### config.mk
export PLATFORM = asap7
export DESIGN_NAME = regfile_wb_arbiter
export DESIGN_NICKNAME = d
export VERILOG_FILES = /design/src/rtl/regfile_wb_arbiter.sv
export SDC_FILE = /design/constraint.sdc
export NUM_CORES = 1
export LEC_CHECK = 0
export ABC_AREA = 1
export BUFFER_PORTS_ARGS = -buffer_cell BUFx3_ASAP7_75t_R
export CAP_MARGIN = 15
export CORE_MARGIN = 2.5
export CORE_UTILIZATION = 62
export CORNER = BC
export CTS_CLUSTER_DIAMETER = 8
export DETAILED_ROUTE_END_ITERATION = 8
export GPL_ROUTABILITY_DRIVEN = 0
export PLACE_DENSITY = 0.88
export SYNTH_ARGS = -nofsm -noshare
export SYNTH_HDL_FRONTEND = slang
export SYNTH_SLANG_ARGS = --single-unit
### constraint.sdc
# times in ps, capacitances in fF
create_clock -name clk -period 430 [get_ports clk]
set_input_delay 86 -clock clk [delete_from_list [all_inputs] [get_ports clk]]
set_output_delay 86 -clock clk [all_outputs]
set_load 0.5 [all_outputs]
### src/rtl/regfile_wb_arbiter.sv
// Register-file write-port arbiter.
// Two writeback requesters (A: main pipeline, B: long-latency unit) each own a
// one-entry holding buffer. A bounded-starvation priority picks which buffer
// drains into the registered write_id/write_input pair feeding the regfile.
// pend_mask flags every register that still has a write in flight.
module regfile_wb_arbiter #(
    parameter int MAX_WAIT = 3
) (
    input  logic        clk,
    input  logic        rst_n,
    input  logic        a_valid,
    output logic        a_ready,
    input  logic [4:0]  a_id,
    input  logic [31:0] a_data,
    input  logic        b_valid,
    output logic        b_ready,
    input  logic [4:0]  b_id,
    input  logic [31:0] b_data,
    output logic [4:0]  write_id,
    output logic [31:0] write_input,
    output logic [31:0] pend_mask
);

    localparam logic [3:0] MAX_WAIT_C = 4'(MAX_WAIT);

    logic        bufa_full_r;
    logic [4:0]  bufa_id_r;
    logic [31:0] bufa_data_r;
    logic        bufb_full_r;
    logic [4:0]  bufb_id_r;
    logic [31:0] bufb_data_r;
    logic [3:0]  wait_r;

    logic        grant_a_s;
    logic        grant_b_s;
    logic        a_drop_s;
    logic        b_drop_s;
    logic        a_take_s;
    logic        b_take_s;
    logic [31:0] mask_s;

    // Grant selection among full buffers; B wins only once it has starved long enough.
    always_comb begin
        grant_a_s = 1'b0;
        grant_b_s = 1'b0;
        case ({bufa_full_r, bufb_full_r})
            2'b10: grant_a_s = 1'b1;
            2'b01: grant_b_s = 1'b1;
            2'b11: begin
                if (wait_r >= MAX_WAIT_C) begin
                    grant_b_s = 1'b1;
                end else begin
                    grant_a_s = 1'b1;
                end
            end
            default: begin
                grant_a_s = 1'b0;
                grant_b_s = 1'b0;
            end
        endcase
    end

    // Handshake: writes to r0 are swallowed; a draining slot can refill the same cycle.
    always_comb begin
        a_drop_s = (a_id == 5'd0);
        b_drop_s = (b_id == 5'd0);
        if (rst_n) begin
            a_ready = a_drop_s || !bufa_full_r || grant_a_s;
            b_ready = b_drop_s || !bufb_full_r || grant_b_s;
        end else begin
            a_ready = 1'b0;
            b_ready = 1'b0;
        end
        a_take_s = a_valid && a_ready && !a_drop_s;
        b_take_s = b_valid && b_ready && !b_drop_s;
    end

    // Holding buffer A: load on accepted offer, empty on drain.
    always_ff @(posedge clk or negedge rst_n) begin
        if (!rst_n) begin
            bufa_full_r <= 1'b0;
            bufa_id_r   <= 5'd0;
            bufa_data_r <= 32'd0;
        end else if (a_take_s) begin
            bufa_full_r <= 1'b1;
            bufa_id_r   <= a_id;
            bufa_data_r <= a_data;
        end else if (grant_a_s) begin
            bufa_full_r <= 1'b0;
        end else begin
            bufa_full_r <= bufa_full_r;
        end
    end

    // Holding buffer B: load on accepted offer, empty on drain.
    always_ff @(posedge clk or negedge rst_n) begin
        if (!rst_n) begin
            bufb_full_r <= 1'b0;
            bufb_id_r   <= 5'd0;
            bufb_data_r <= 32'd0;
        end else if (b_take_s) begin
            bufb_full_r <= 1'b1;
            bufb_id_r   <= b_id;
            bufb_data_r <= b_data;
        end else if (grant_b_s) begin
            bufb_full_r <= 1'b0;
        end else begin
            bufb_full_r <= bufb_full_r;
        end
    end

    // Starvation counter: counts cycles B sits full but ungranted, saturating at 15.
    always_ff @(posedge clk or negedge rst_n) begin
        if (!rst_n) begin
            wait_r <= 4'd0;
        end else if (bufb_full_r && !grant_b_s) begin
            if (wait_r != 4'd15) begin
                wait_r <= wait_r + 4'd1;
            end else begin
                wait_r <= wait_r;
            end
        end else begin
            wait_r <= 4'd0;
        end
    end

    // Output register: present the granted entry; idle cycles emit id 0 and keep data.
    always_ff @(posedge clk or negedge rst_n) begin
        if (!rst_n) begin
            write_id    <= 5'd0;
            write_input <= 32'd0;
        end else if (grant_a_s) begin
            write_id    <= bufa_id_r;
            write_input <= bufa_data_r;
        end else if (grant_b_s) begin
            write_id    <= bufb_id_r;
            write_input <= bufb_data_r;
        end else begin
            write_id    <= 5'd0;
            write_input <= write_input;
        end
    end

    // Pending-write mask from buffered entries and the output register; r0 never pends.
    always_comb begin
        mask_s = 32'd0;
        if (bufa_full_r) begin
            mask_s[bufa_id_r] = 1'b1;
        end else begin
            mask_s = mask_s;
        end
        if (bufb_full_r) begin
            mask_s[bufb_id_r] = 1'b1;
        end else begin
            mask_s = mask_s;
        end
        mask_s[write_id] = 1'b1;
        mask_s[0]        = 1'b0;
        pend_mask        = mask_s;
    end

endmodule

==> results of run 1 <==
routing by layer:
metal  wire length [µm]  part of all wire [%]
M2                  798                    32
M3                 1184                    48
M4                  369                    15
M5                  123                   5.0
M6                    0                     0
M7                    0                     0
kinds of logic after synthesis:
logic type / count (synthesis)
buffers and inverters: 171
other: 2
AO/OA/AOI/OAI: 180
flip-flops: 115
AND/OR/NAND/NOR: 308
worst min path at each step:
stage / start / to / slack [ps] / depth (start not counted)
3_3_place_gp: bufa_data_r[12]$_DFFE_PN0P_ / bufa_data_r[12]$_DFFE_PN0P_ / 45 / 3
2_1_floorplan: bufa_data_r[0]$_DFFE_PN0P_ / bufa_data_r[0]$_DFFE_PN0P_ / 44 / 3
6_report: rst_n / bufa_id_r[1]$_DFFE_PN0P_ / 33 / 1
5_1_grt: rst_n / bufa_id_r[1]$_DFFE_PN0P_ / 32 / 1
3_5_place_dp: bufa_data_r[11]$_DFFE_PN0P_ / bufa_data_r[11]$_DFFE_PN0P_ / 46 / 3
4_1_cts: rst_n / bufa_id_r[1]$_DFFE_PN0P_ / 34 / 1
registers in the layout, summed over array words and instances, names as in the netlist:
name / cells
bufa_data_r: 32
bufb_data_r: 32
write_input: 32
bufa_id_r: 5
bufb_id_r: 5
write_id: 5
wait_r: 2
bufa_full_r: 1
bufb_full_r: 1
through the flow:
step	setup WS [ps]	util [%]	total power [mW]	hold WS (ps)
finish	111.6	78.25	1.289	33.39
global route	105.1	78.25	1.326	31.80
CTS	112.9	78.25	1.292	33.63
detailed placement	145.4	75.13	0.8131	45.61
global placement	147.8	75.13	0.8082	45.03
floorplan	188.0	-	0.7047	44.19
worst max-delay path: stages, from the launching register on:
cell	delay, ps
DFFASRHQNx1	49
INVx1	20
AND3x1	38
AND2x2	28
OR3x1	20
BUFx3	13
cell usage in the layout, fill, tap and decap left out, types with 4 or more instances in the layout:
cell         netlist  routed
NAND2x1          167     167
BUFx3             17     154
INVx1            122     122
DFFASRHQNx1      115     115
TIEHIx1            1     115
OAI21x1          108     108
NAND3x1           76      76
AO21x1            35      35
AND3x1            29      29
AOI22x1           27      27
BUFx10             0      16
AND2x2            15      15
NOR2x1            12      12
OA21x2             4       4
AO22x1             4       4
AND4x1             4       4
OR3x1              4       4
BUFx8              0       4
layout make-up:
cell class | instances | area share, %
Clock buffer | 27 | 3.859
Clock inverter | 2 | 0.1241
Inverter | 123 | 4.175
Multi-Input combinational cell | 488 | 41.30
Sequential cell | 115 | 33.74
Tap cell | 94 | 2.121
Tie cell | 116 | 3.926
Timing Repair Buffer | 157 | 10.76
power breakdown:
| part | internal, mW | total (mW) | leakage [nW] | switching [mW] |
|---|---|---|---|---|
| sequential | 0.399 | 0.435 | 13.0 | 0.0353 |
| combinational | 0.148 | 0.373 | 48.8 | 0.225 |
| clock | 0.319 | 0.481 | 4.75 | 0.162 |
| total | 0.866 | 1.29 | 66.5 | 0.422 |
==> summary.md, run 1 <==
| Metric | Value |
|---|---|
| Largest family of logic cells by synthesized area | simple AND/OR/NAND/NOR gates |
| Peak Freq | 3140 MHz |
| Die H | 18.10 µm |
| Fin cells | 1122 |
| Via count | 7675 |
| Pin count of the biggest net entering global routing | 86 |
| PostCTS Resize Cnt | 0 |
| M2 Use GR | 19.44% |
| Final Max Tran Viols | 0 |
| Compound-cell area share of the yosys netlist | 19.50% |
| Kind of critical path | register to primary output |
| Simple-Gate Fraction of Synth Area | 30.62% |
| CTS Buf Count | 17 |
| Die width | 18.10 µm |
| Post-synth top cells | NAND2x1 (167), INVx1 (122), DFFASRHQNx1 (115) |
| Fillcell total | 791 |
| Clock Latency Late Sink | 61 ps |
| H-Tree Depth | 4 |
| HPWL after detailed placement | 1803 µm |
| Crit path capture | pend_mask[13] |
| Syn Area/Cell | 0.1372 µm² |
| Nets | 1096 |
| Storage element area | 43.59 µm² |
| Length of the first detailed-routing pass in iterations | 4 |
| Most frequent cell after synthesis | NAND2x1 |
| Synthesized flop and latch total | 115 |
| CP endpoint kind | primary output |
| Tightest Pin Transition | 211.3 ps |
| Drt total wl | 2475 µm |
| Max Cap Viol | 0 |
| # Post-CTS Setup Buffers | 0 |
| Top cells by area, synth | DFFASRHQNx1 (41%), NAND2x1 (14%), OAI21x1 (12%), NAND3x1 (11%), INVx1 (5.0%) |
| # DRC | 0 |
| CTS Hold Bufs | 0 |
| Initial Util | 64.47% |
| Post-Syn Instances | 776 |
| Proportion of netlist area held by the largest area contributor | 40.95% |
| Area delta synth->final | 21.38% |
| Row Count | 47 |
| Final hold violation count | 0 |
| Most Used Layer, Global Route | M2 |
| Worst Setup Start Kind | register |
| Multi-input gate area | 53.36 µm² |
| Ant diodes | 0 |
| Fin crit period | 318.4 ps |
| Leakage | 66.49 nW |
| Pwr/cell area | 9973 nW/µm² |
| I/O pin count | 149 |
| Max IR drop VDD | 3475 µV |
| Relative slew slack | 33.97% |
| Vias in the first global route | 7080 |
| Core area | 165.1 µm² |
| XOR/XNOR Fraction of Synth Area | 0% |
| Placed instance count | 1093 |
| RSZ-0062 raised after global routing | false |
| Fin area | 129.2 µm² |
| Post-Synthesis Cell Area | 106.5 µm² |
| Share of layout cells above drive strength 1 | 20.14% |
| Clock sink count | 115 |
| M4 usage | 4.609% |
| Total GRT Usage | 9.157% |
| Wire per inst | 2.206 µm |
| Setup TNS | 0 ps |
| Routed Antenna Nets | 0 |
| Period utilisation layout | 74.05% |
| Worst Path Required | 344 ps |
| Part of the Yosys area used for sequential elements | 40.95% |
| First-pass GRT wire length | 3801 µm |
| Endpoints failing setup | 0 |
| Distinct cells, synth | 23 |
| Crit path from | bufb_full_r$_DFFE_PN0P_ |
| DRT iter0 DRCs | 178 |
| Worst R2R Setup Slack | 192 ps |
| Top fanout value on the critical path | 8 |
| GRT M3 Usage | 17.71% |
| Worst hold path class | input port to asynchronous set/reset pin |
| Synthesis Warnings | 1 |
| Top FF cell, synth | DFFASRHQNx1 |
| RR Endpoint | bufb_data_r[3]$_DFFE_PN0P_ |
| Max Buffers Root-to-Sink | 2 |
| Post-synth ARST share | 100.0% |
| CP arrival | 232 ps |
| RR Startpoint | wait_r[0]$_DFF_PN0_ |
| Clock transition at path regs | 11 ps |
| Outcome | completed |
| Clk_skew | 3.281 ps |
| Die ar. | 327.7 µm² |
| Buffers added on ports | 147 |
| CTS root buf | BUFx4 |
| DR vias/cell | 6.840 |
| GRT overflow | 0 |
| CTS tree | done |
| Area share of fa/ha/maj cells after synthesis | 0% |
| Leading area contributor after synthesis | DFFASRHQNx1 |
| Placed Area | 124.1 µm² |
| FF-to-FF path depth | 8 |
Note: power is estimated with default switching activity, not from simulation.
==> run 2: changes to the inputs <==
--- a/config.mk
+++ b/config.mk
@@ -9,12 +9,12 @@
 export BUFFER_PORTS_ARGS = -buffer_cell BUFx3_ASAP7_75t_R
 export CAP_MARGIN = 15
 export CORE_MARGIN = 2.5
-export CORE_UTILIZATION = 62
+export CORE_UTILIZATION = 57
 export CORNER = BC
 export CTS_CLUSTER_DIAMETER = 8
 export DETAILED_ROUTE_END_ITERATION = 8
 export GPL_ROUTABILITY_DRIVEN = 0
-export PLACE_DENSITY = 0.88
+export PLACE_DENSITY = 0.82
 export SYNTH_ARGS = -nofsm -noshare
 export SYNTH_HDL_FRONTEND = slang
 export SYNTH_SLANG_ARGS = --single-unit
==> constraint.sdc (replaced) <==
# times in ps, capacitances in fF
create_clock -name clk -period 310 [get_ports clk]
set_input_delay 62 -clock clk [delete_from_list [all_inputs] [get_ports clk]]
set_output_delay 62 -clock clk [all_outputs]
set_load 0.5 [all_outputs]
==> run 2 against run 1 <==
Die area increased by 6.3%. Cell area increased by 0.81%. First-iteration DRC count decreased by 46%. Core utilization shrank 5.9 points. Global-route usage down 0.33 points. Wire length rose by 1.3%. Flip-flop and latch count unchanged. Clock-buffer cell count shrank 1. Setup slack lost 95 ps. Clock power grew 41%. Critical path type unchanged. Critical endpoint is now pend_mask[14].
==> summary.md, run 2 (synthesis gave the netlist of run 1 again) <==
| Metric | Value |
|---|---|
| PostCTS Resize Cnt | 0 (unchanged) |
| Worst Path Required | 248 ps (was 344 ps) |
| Max Cap Viol | 0 (unchanged) |
| CTS root buf | BUFx4 (unchanged) |
| Die width | 18.67 µm (was 18.10 µm) |
| RSZ-0062 raised after global routing | false (unchanged) |
| Top fanout value on the critical path | 8 (unchanged) |
| DR vias/cell | 6.734 (was 6.840) |
| Worst R2R Setup Slack | 78 ps (was 192 ps) |
| Fin cells | 1136 (was 1122) |
| Hold slack | 13.31 ps (was 33.39 ps) |
| Wire per inst | 2.206 µm (about the same) |
| H-Tree Depth | 4 (unchanged) |
| Initial Util | 59.13% (was 64.47%) |
| Ant diodes | 0 (unchanged) |
| Core area | 180.0 µm² (was 165.1 µm²) |
| Worst hold path class | input port to register (was input port to asynchronous set/reset pin) |
| Pwr/cell area | 13810 nW/µm² (was 9973 nW/µm²) |
| GRT overflow | 0 (unchanged) |
| Fin crit period | 293.4 ps |
| Net Sw Frac | 33.38% (was 32.78%) |
| Via count | 7650 (was 7675) |
| Area delta synth->final | 22.36% (was 21.38%) |
| Vias in the first global route | 7211 (was 7080) |
| Clk_skew | 3.270 ps (was 3.281 ps) |
| Drt total wl | 2506 µm (was 2475 µm) |
| HPWL after detailed placement | 1863 µm (was 1803 µm) |
| CTS Hold Bufs | 0 (unchanged) |
| Period utilisation layout | 94.65% |
| Clk pwr share | 37.7% (was 37.3%) |
| Clock sink count | 115 (unchanged) |
| # Post-CTS Setup Buffers | 0 (unchanged) |
| Length of the first detailed-routing pass in iterations | 6 (was 4) |
| Nets | 1103 (was 1096) |
| First-pass GRT wire length | 3887 µm (was 3801 µm) |
| Outcome | completed (unchanged) |
| Die H | 18.67 µm (was 18.10 µm) |
| I/O pin count | 149 (unchanged) |
| Worst Setup Start Kind | register (unchanged) |
| # DRC | 0 (unchanged) |
| Setup TNS | 0 ps (unchanged) |
| Buffers added on ports | 147 (unchanged) |
| Kind of critical path | register to primary output (unchanged) |
| Most common cell after layout, fill and taps aside | NAND2x1 (unchanged) |
| Sequential share of power | 33.5% (was 33.7%) |
| Leakage | 67.28 nW (was 66.49 nW) |
| Placed instance count | 1104 (was 1093) |
| Power Total | 1.800 mW (was 1.289 mW) |
| Peak Freq | 3408 MHz |
| CP endpoint kind | primary output (unchanged) |
| Clock transition at path regs | 11 ps (about the same) |
| Comb pwr share | 28.8% (was 29.0%) |
| Switch Pwr | 600.7 µW (was 422.4 µW) |
| CP arrival | 231 ps (was 232 ps) |
| Die ar. | 348.4 µm² (was 327.7 µm²) |
| Final hold violation count | 0 (unchanged) |
| CTS tree | done (unchanged) |
| Total GRT Usage | 8.831% (was 9.157%) |
| DRT iter0 DRCs | 96 (was 178) |
| Endpoints failing setup | 0 (unchanged) |
| Pin count of the biggest net entering global routing | 73 (was 86) |
| Internal | 1.199 mW (was 866.2 µW) |
| Tightest Pin Transition | 187.9 ps (was 211.3 ps) |
| Max IR drop VDD | 4970 µV (was 3475 µV) |
| Share of layout cells above drive strength 1 | 21.00% (was 20.14%) |
| Commonest non-fill, non-tap cells in the layout | NAND2x1 (166), BUFx3 (159), INVx1 (122), DFFASRHQNx1 (115), TIEHIx1 (115) (was NAND2x1 (167), BUFx3 (154), INVx1 (122), DFFASRHQNx1 (115), TIEHIx1 (115)) |
| CTS Buf Count | 17 (unchanged) |
| Row Count | 49 (was 47) |
| Routed Antenna Nets | 0 (unchanged) |
| Relative slew slack | 41.28% (was 33.97%) |
| Final Max Tran Viols | 0 (unchanged) |
| Clock Latency Late Sink | 62 ps (was 61 ps) |
| Top Registers | bufa_data_r: 32 flops, bufb_data_r: 32 flops, write_input: 32 flops (unchanged) |
| Max Buffers Root-to-Sink | 2 (unchanged) |
run 2: cell types whose count changed in the layout (fill, tap and decap cells not counted), sizes merged:
| cell | delta |
|---|---|
| BUF | +6 |
| INV | +4 |
run 2: per-stage QoR:
step / util [%] / worst slack, ps / instance area [µm²]
6_report: 72.36 / 16.60 / 130.3
5_1_grt: 72.36 / 9.588 / 130.3
4_1_cts: 72.36 / 16.36 / 130.3
3_5_place_dp: 69.42 / 81.08 / 125.0
3_3_place_gp: 69.42 / 82.80 / 125.0
2_1_floorplan: - / 107.3 / 111.5
run 2: layout make-up:
class,count,area [µm²]
fillers,960,49.76
multi-input cells,488,53.42
inverters,123,5.395
well taps,98,2.858
flip-flops and latches,115,43.59
repair buffers,164,14.64
tie cells,116,5.074
clock inverters,6,0.4666
clock buffers,26,4.826
run 2: worst paths after layout:
kind | startpoint | to | cells after the start
worst max-delay path | bufb_full_r$_DFFE_PN0P_ | pend_mask[14] | 5
worst min-delay path | b_data[22] | bufb_data_r[22]$_DFFE_PN0P_ | 3
worst max register to register | wait_r[0]$_DFF_PN0_ | bufb_data_r[12]$_DFFE_PN0P_ | 8
worst min register to register | bufa_data_r[31]$_DFFE_PN0P_ | bufa_data_r[31]$_DFFE_PN0P_ | 3
max in group asynchronous | rst_n | write_input[29]$_DFFE_PN0P_ | 2
min in group asynchronous | rst_n | write_input[0]$_DFFE_PN0P_ | 2
run 2: power groups by stage:
| stage | combinational (mW) | sequential, mW | clock [mW] |
|---|---|---|---|
| 2_1_floorplan | 0.373 | 0.604 | 0 |
| 6_report | 0.518 | 0.603 | 0.679 |
| 4_1_cts | 0.523 | 0.603 | 0.682 |
| 3_5_place_dp | 0.520 | 0.611 | 0 |
| 3_3_place_gp | 0.517 | 0.609 | 0 |
| 5_1_grt | 0.547 | 0.607 | 0.700 |
run 2: layer usage:
layer	track usage, %	up-vias	wire (µm)
M1	-	2876	-
M2	18.36	4082	794
M3	17.38	581	1199
M4	4.399	111	386
M5	3.150	0	126
M6	0	0	0
M7	0	-	0
run 2: worst max-delay path, stage by stage (launching register included):
cell	delay [ps]
DFFASRHQNx1	50
INVx1	22
AND3x1	48
AND2x2	24
OR3x1	12
BUFx3	12
==> run 3: changes to the inputs <==
--- a/config.mk
+++ b/config.mk
@@ -9,12 +9,11 @@
 export BUFFER_PORTS_ARGS = -buffer_cell BUFx3_ASAP7_75t_R
 export CAP_MARGIN = 15
 export CORE_MARGIN = 2.5
-export CORE_UTILIZATION = 57
+export CORE_UTILIZATION = 30
 export CORNER = BC
 export CTS_CLUSTER_DIAMETER = 8
 export DETAILED_ROUTE_END_ITERATION = 8
 export GPL_ROUTABILITY_DRIVEN = 0
-export PLACE_DENSITY = 0.82
 export SYNTH_ARGS = -nofsm -noshare
 export SYNTH_HDL_FRONTEND = slang
 export SYNTH_SLANG_ARGS = --single-unit
==> run 3 against run 2 <==
Clock skew rose by 0.31 ps. Wire length rose by 12%. Flip-flop and latch count did not move. Sequential share of layout area fell by 0.41 points. First-iteration DRC count rose by 29%. Hold slack improved by 0.15 ps. Setup slack got worse by 4.0 ps. Via count fell by 1.2%. Core utilization fell by 35 points. Combinational power rose by 1%. Largest cell class unchanged.
==> summary.md, run 3 (synthesis gave the netlist of run 1 again) <==
| Metric | Value |
|---|---|
| Initial Util | 30.41% (was 59.13%) |
| Vias in the first global route | 7051 (was 7211) |
| Kind of critical path | register to primary output (unchanged) |
| Fin cells | 1180 (was 1136) |
| Final hold violation count | 0 (unchanged) |
| Max Buffers Root-to-Sink | 2 (unchanged) |
| Most common cell after layout, fill and taps aside | NAND2x1 (unchanged) |
| WL M2 | 1040 µm (was 794 µm) |
| # Post-CTS Setup Buffers | 0 (unchanged) |
| I/O pin count | 149 (unchanged) |
| CTS root buf | BUFx4 (unchanged) |
| CP arrival | 235 ps (was 231 ps) |
| GRT overflow | 0 (unchanged) |
| Die width | 23.84 µm (was 18.67 µm) |
| Worst Path Required | 248 ps (about the same) |
| Hold Path Origin | b_data[6] (was b_data[22]) |
| Clk_skew | 3.582 ps (was 3.270 ps) |
| RR Startpoint | wait_r[0]$_DFF_PN0_ (unchanged) |
| Row Count | 69 (was 49) |
| Comb pwr share | 28.9% (was 28.8%) |
| Worst hold path class | input port to register (unchanged) |
| Critical Path Slowest Stage Cell | AND3x1 (was DFFASRHQNx1) |
| Pin count of the biggest net entering global routing | 92 (was 73) |
| Routed Antenna Nets | 0 (unchanged) |
| Commonest non-fill, non-tap cells in the layout | NAND2x1 (166), BUFx3 (161), INVx1 (122), DFFASRHQNx1 (115), TIEHIx1 (115) (was NAND2x1 (166), BUFx3 (159), INVx1 (122), DFFASRHQNx1 (115), TIEHIx1 (115)) |
| Period utilisation layout | 95.93% (was 94.65%) |
| Ant diodes | 0 (unchanged) |
| Fillcell total | 1719 (was 960) |
| Share of layout cells above drive strength 1 | 21.31% (was 21.00%) |
| Clock Latency Late Sink | 62 ps (about the same) |
| Pwr/cell area | 13730 nW/µm² (was 13810 nW/µm²) |
| Max Cap Viol | 0 (unchanged) |
| Hold slack | 13.46 ps (was 13.31 ps) |
| Leakage | 67.65 nW (was 67.28 nW) |
| DR vias/cell | 6.408 (was 6.734) |
| Cell count along the critical path | 5 (unchanged) |
| CTS Hold Bufs | 0 (unchanged) |
| Wire per inst | 2.381 µm (was 2.206 µm) |
| Crit path largest cell delay | 50 ps (about the same) |
| Max IR drop VDD | 3566 µV (was 4970 µV) |
| M4 wire length | 347 µm (was 386 µm) |
| Via count | 7561 (was 7650) |
| Fin crit period | 297.4 ps (was 293.4 ps) |
| CTS Buf Count | 17 (unchanged) |
| Nets | 1107 (was 1103) |
| Top fanout value on the critical path | 8 (unchanged) |
| Core area | 350.1 µm² (was 180.0 µm²) |
| Internal | 1.198 mW (was 1.199 mW) |
| Endpoints failing setup | 0 (unchanged) |
| Die H | 23.84 µm (was 18.67 µm) |
| Peak Freq | 3363 MHz (was 3408 MHz) |
| Final Max Tran Viols | 0 (unchanged) |
| DRT iter0 DRCs | 124 (was 96) |
| Outcome | completed (unchanged) |
| Worst R2R Setup Slack | 92 ps (was 78 ps) |
| RR Endpoint | bufb_data_r[14]$_DFFE_PN0P_ (was bufb_data_r[12]$_DFFE_PN0P_) |
| First-pass GRT wire length | 4179 µm (was 3887 µm) |
| Drt total wl | 2809 µm (was 2506 µm) |
| Placed instance count | 1148 (was 1104) |
| Clk pwr share | 37.8% (was 37.7%) |
| M3 wire length | 1260 µm (was 1199 µm) |
| Top delay family on crit path | simple AND/OR/NAND/NOR gates (unchanged) |
| # DRC | 0 (unchanged) |
| Tightest Pin Transition | 179.5 ps (was 187.9 ps) |
| HPWL after detailed placement | 2162 µm (was 1863 µm) |
| Area delta synth->final | 23.90% (was 22.36%) |
| Worst Setup Start Kind | register (unchanged) |
| FF-to-FF path depth | 7 (was 8) |
| Crit path from | bufb_full_r$_DFFE_PN0P_ (unchanged) |
| Relative slew slack | 43.90% (was 41.28%) |
| Sequential share of power | 33.3% (was 33.5%) |
| RSZ-0062 raised after global routing | false (unchanged) |
| CTS tree | done (unchanged) |
| Total GRT Usage | 5.968% (was 8.831%) |
| PostCTS Resize Cnt | 0 (unchanged) |
| Buffer and inverter count on the worst path | 2 (unchanged) |
| Clock sink count | 115 (unchanged) |
| Crit path capture | pend_mask[14] (unchanged) |
| Die ar. | 568.3 µm² (was 348.4 µm²) |
| Length of the first detailed-routing pass in iterations | 4 (was 6) |
| CP endpoint kind | primary output (unchanged) |
| Setup TNS | 0 ps (unchanged) |
| CP Cell Sequence | INVx1 > AND3x1 > AND2x2 > OR3x1 > BUFx3 (unchanged) |
| Top Registers | bufa_data_r: 32 flops, bufb_data_r: 32 flops, write_input: 32 flops (unchanged) |
| Net Sw Frac | 33.84% (was 33.38%) |
| Clock transition at path regs | 11 ps (about the same) |
| Switch Pwr | 612.8 µW (was 600.7 µW) |
| H-Tree Depth | 4 (unchanged) |
| Buffers added on ports | 147 (unchanged) |
-- run 3: cell types whose count changed in the layout (fill, tap and decap cells not counted), sizes merged --
cell / before / now
BUF: 190 / 194
-- run 3: power by group through the flow --
stage / Clock (mW) / Combinational [mW] / Sequential, mW
floorplan: 0 / 0.373 / 0.604
finish: 0.684 / 0.524 / 0.603
global route: 0.713 / 0.557 / 0.607
CTS: 0.692 / 0.532 / 0.603
global placement: 0 / 0.528 / 0.611
detailed placement: 0 / 0.531 / 0.611
-- run 3: area by class of cell --
| type | instances | area (µm²) | area share, % |
|---|---|---|---|
| multi-input cells | 488 | 53.42 | 40.50 |
| flip-flops and latches | 115 | 43.59 | 33.05 |
| repair buffers | 168 | 15.10 | 11.45 |
| inverters | 123 | 5.395 | 4.090 |
| tie cells | 116 | 5.074 | 3.847 |
| clock buffers | 26 | 4.811 | 3.648 |
| well taps | 138 | 4.024 | 3.051 |
| clock inverters | 6 | 0.4811 | 0.3648 |
-- run 3: worst min path at each step --
stage                                   to  slack, ps  cells past startpoint
4_1_cts        bufa_data_r[17]$_DFFE_PN0P_         10                      3
3_5_place_dp   bufa_data_r[13]$_DFFE_PN0P_         45                      3
2_1_floorplan   bufa_data_r[0]$_DFFE_PN0P_         44                      3
3_3_place_gp   bufa_data_r[17]$_DFFE_PN0P_         45                      3
6_report        bufb_data_r[6]$_DFFE_PN0P_         13                      3
5_1_grt        bufa_data_r[15]$_DFFE_PN0P_         10                      3
-- run 3: per-layer routing --
layer / part of all wire (%) / global-route usage [%] / vias up
M1: - / - / 2884
M2: 37 / 12.53 / 4184
M3: 45 / 11.10 / 392
M4: 12 / 3.405 / 101
M5: 5.7 / 2.358 / 0
M6: 0 / 0 / 0
M7: 0 / 0 / -
-- run 3: worst reg2reg max path: cells and delay by family, from the launching register on --
| kind | cells | stage delay (ps) |
|---|---|---|
| AOI/OAI and AO/OA | 2 | 64 |
| and+or+nand+nor | 3 | 44 |
| buffers and inverters | 2 | 48 |
| DFF | 1 | 47 |
-- run 3: through the flow --
| stage | worst slack, ps | area, µm² | total power [mW] | utilization [%] |
|---|---|---|---|---|
| finish | 12.63 | 131.9 | 1.811 | 37.68 |
| global route | 3.876 | 131.9 | 1.877 | 37.68 |
| CTS | 13.32 | 131.9 | 1.827 | 37.68 |
| detailed placement | 73.61 | 126.6 | 1.142 | 36.17 |
| global placement | 76.11 | 126.6 | 1.139 | 36.17 |
| floorplan | 107.3 | 111.5 | 0.9775 | - |
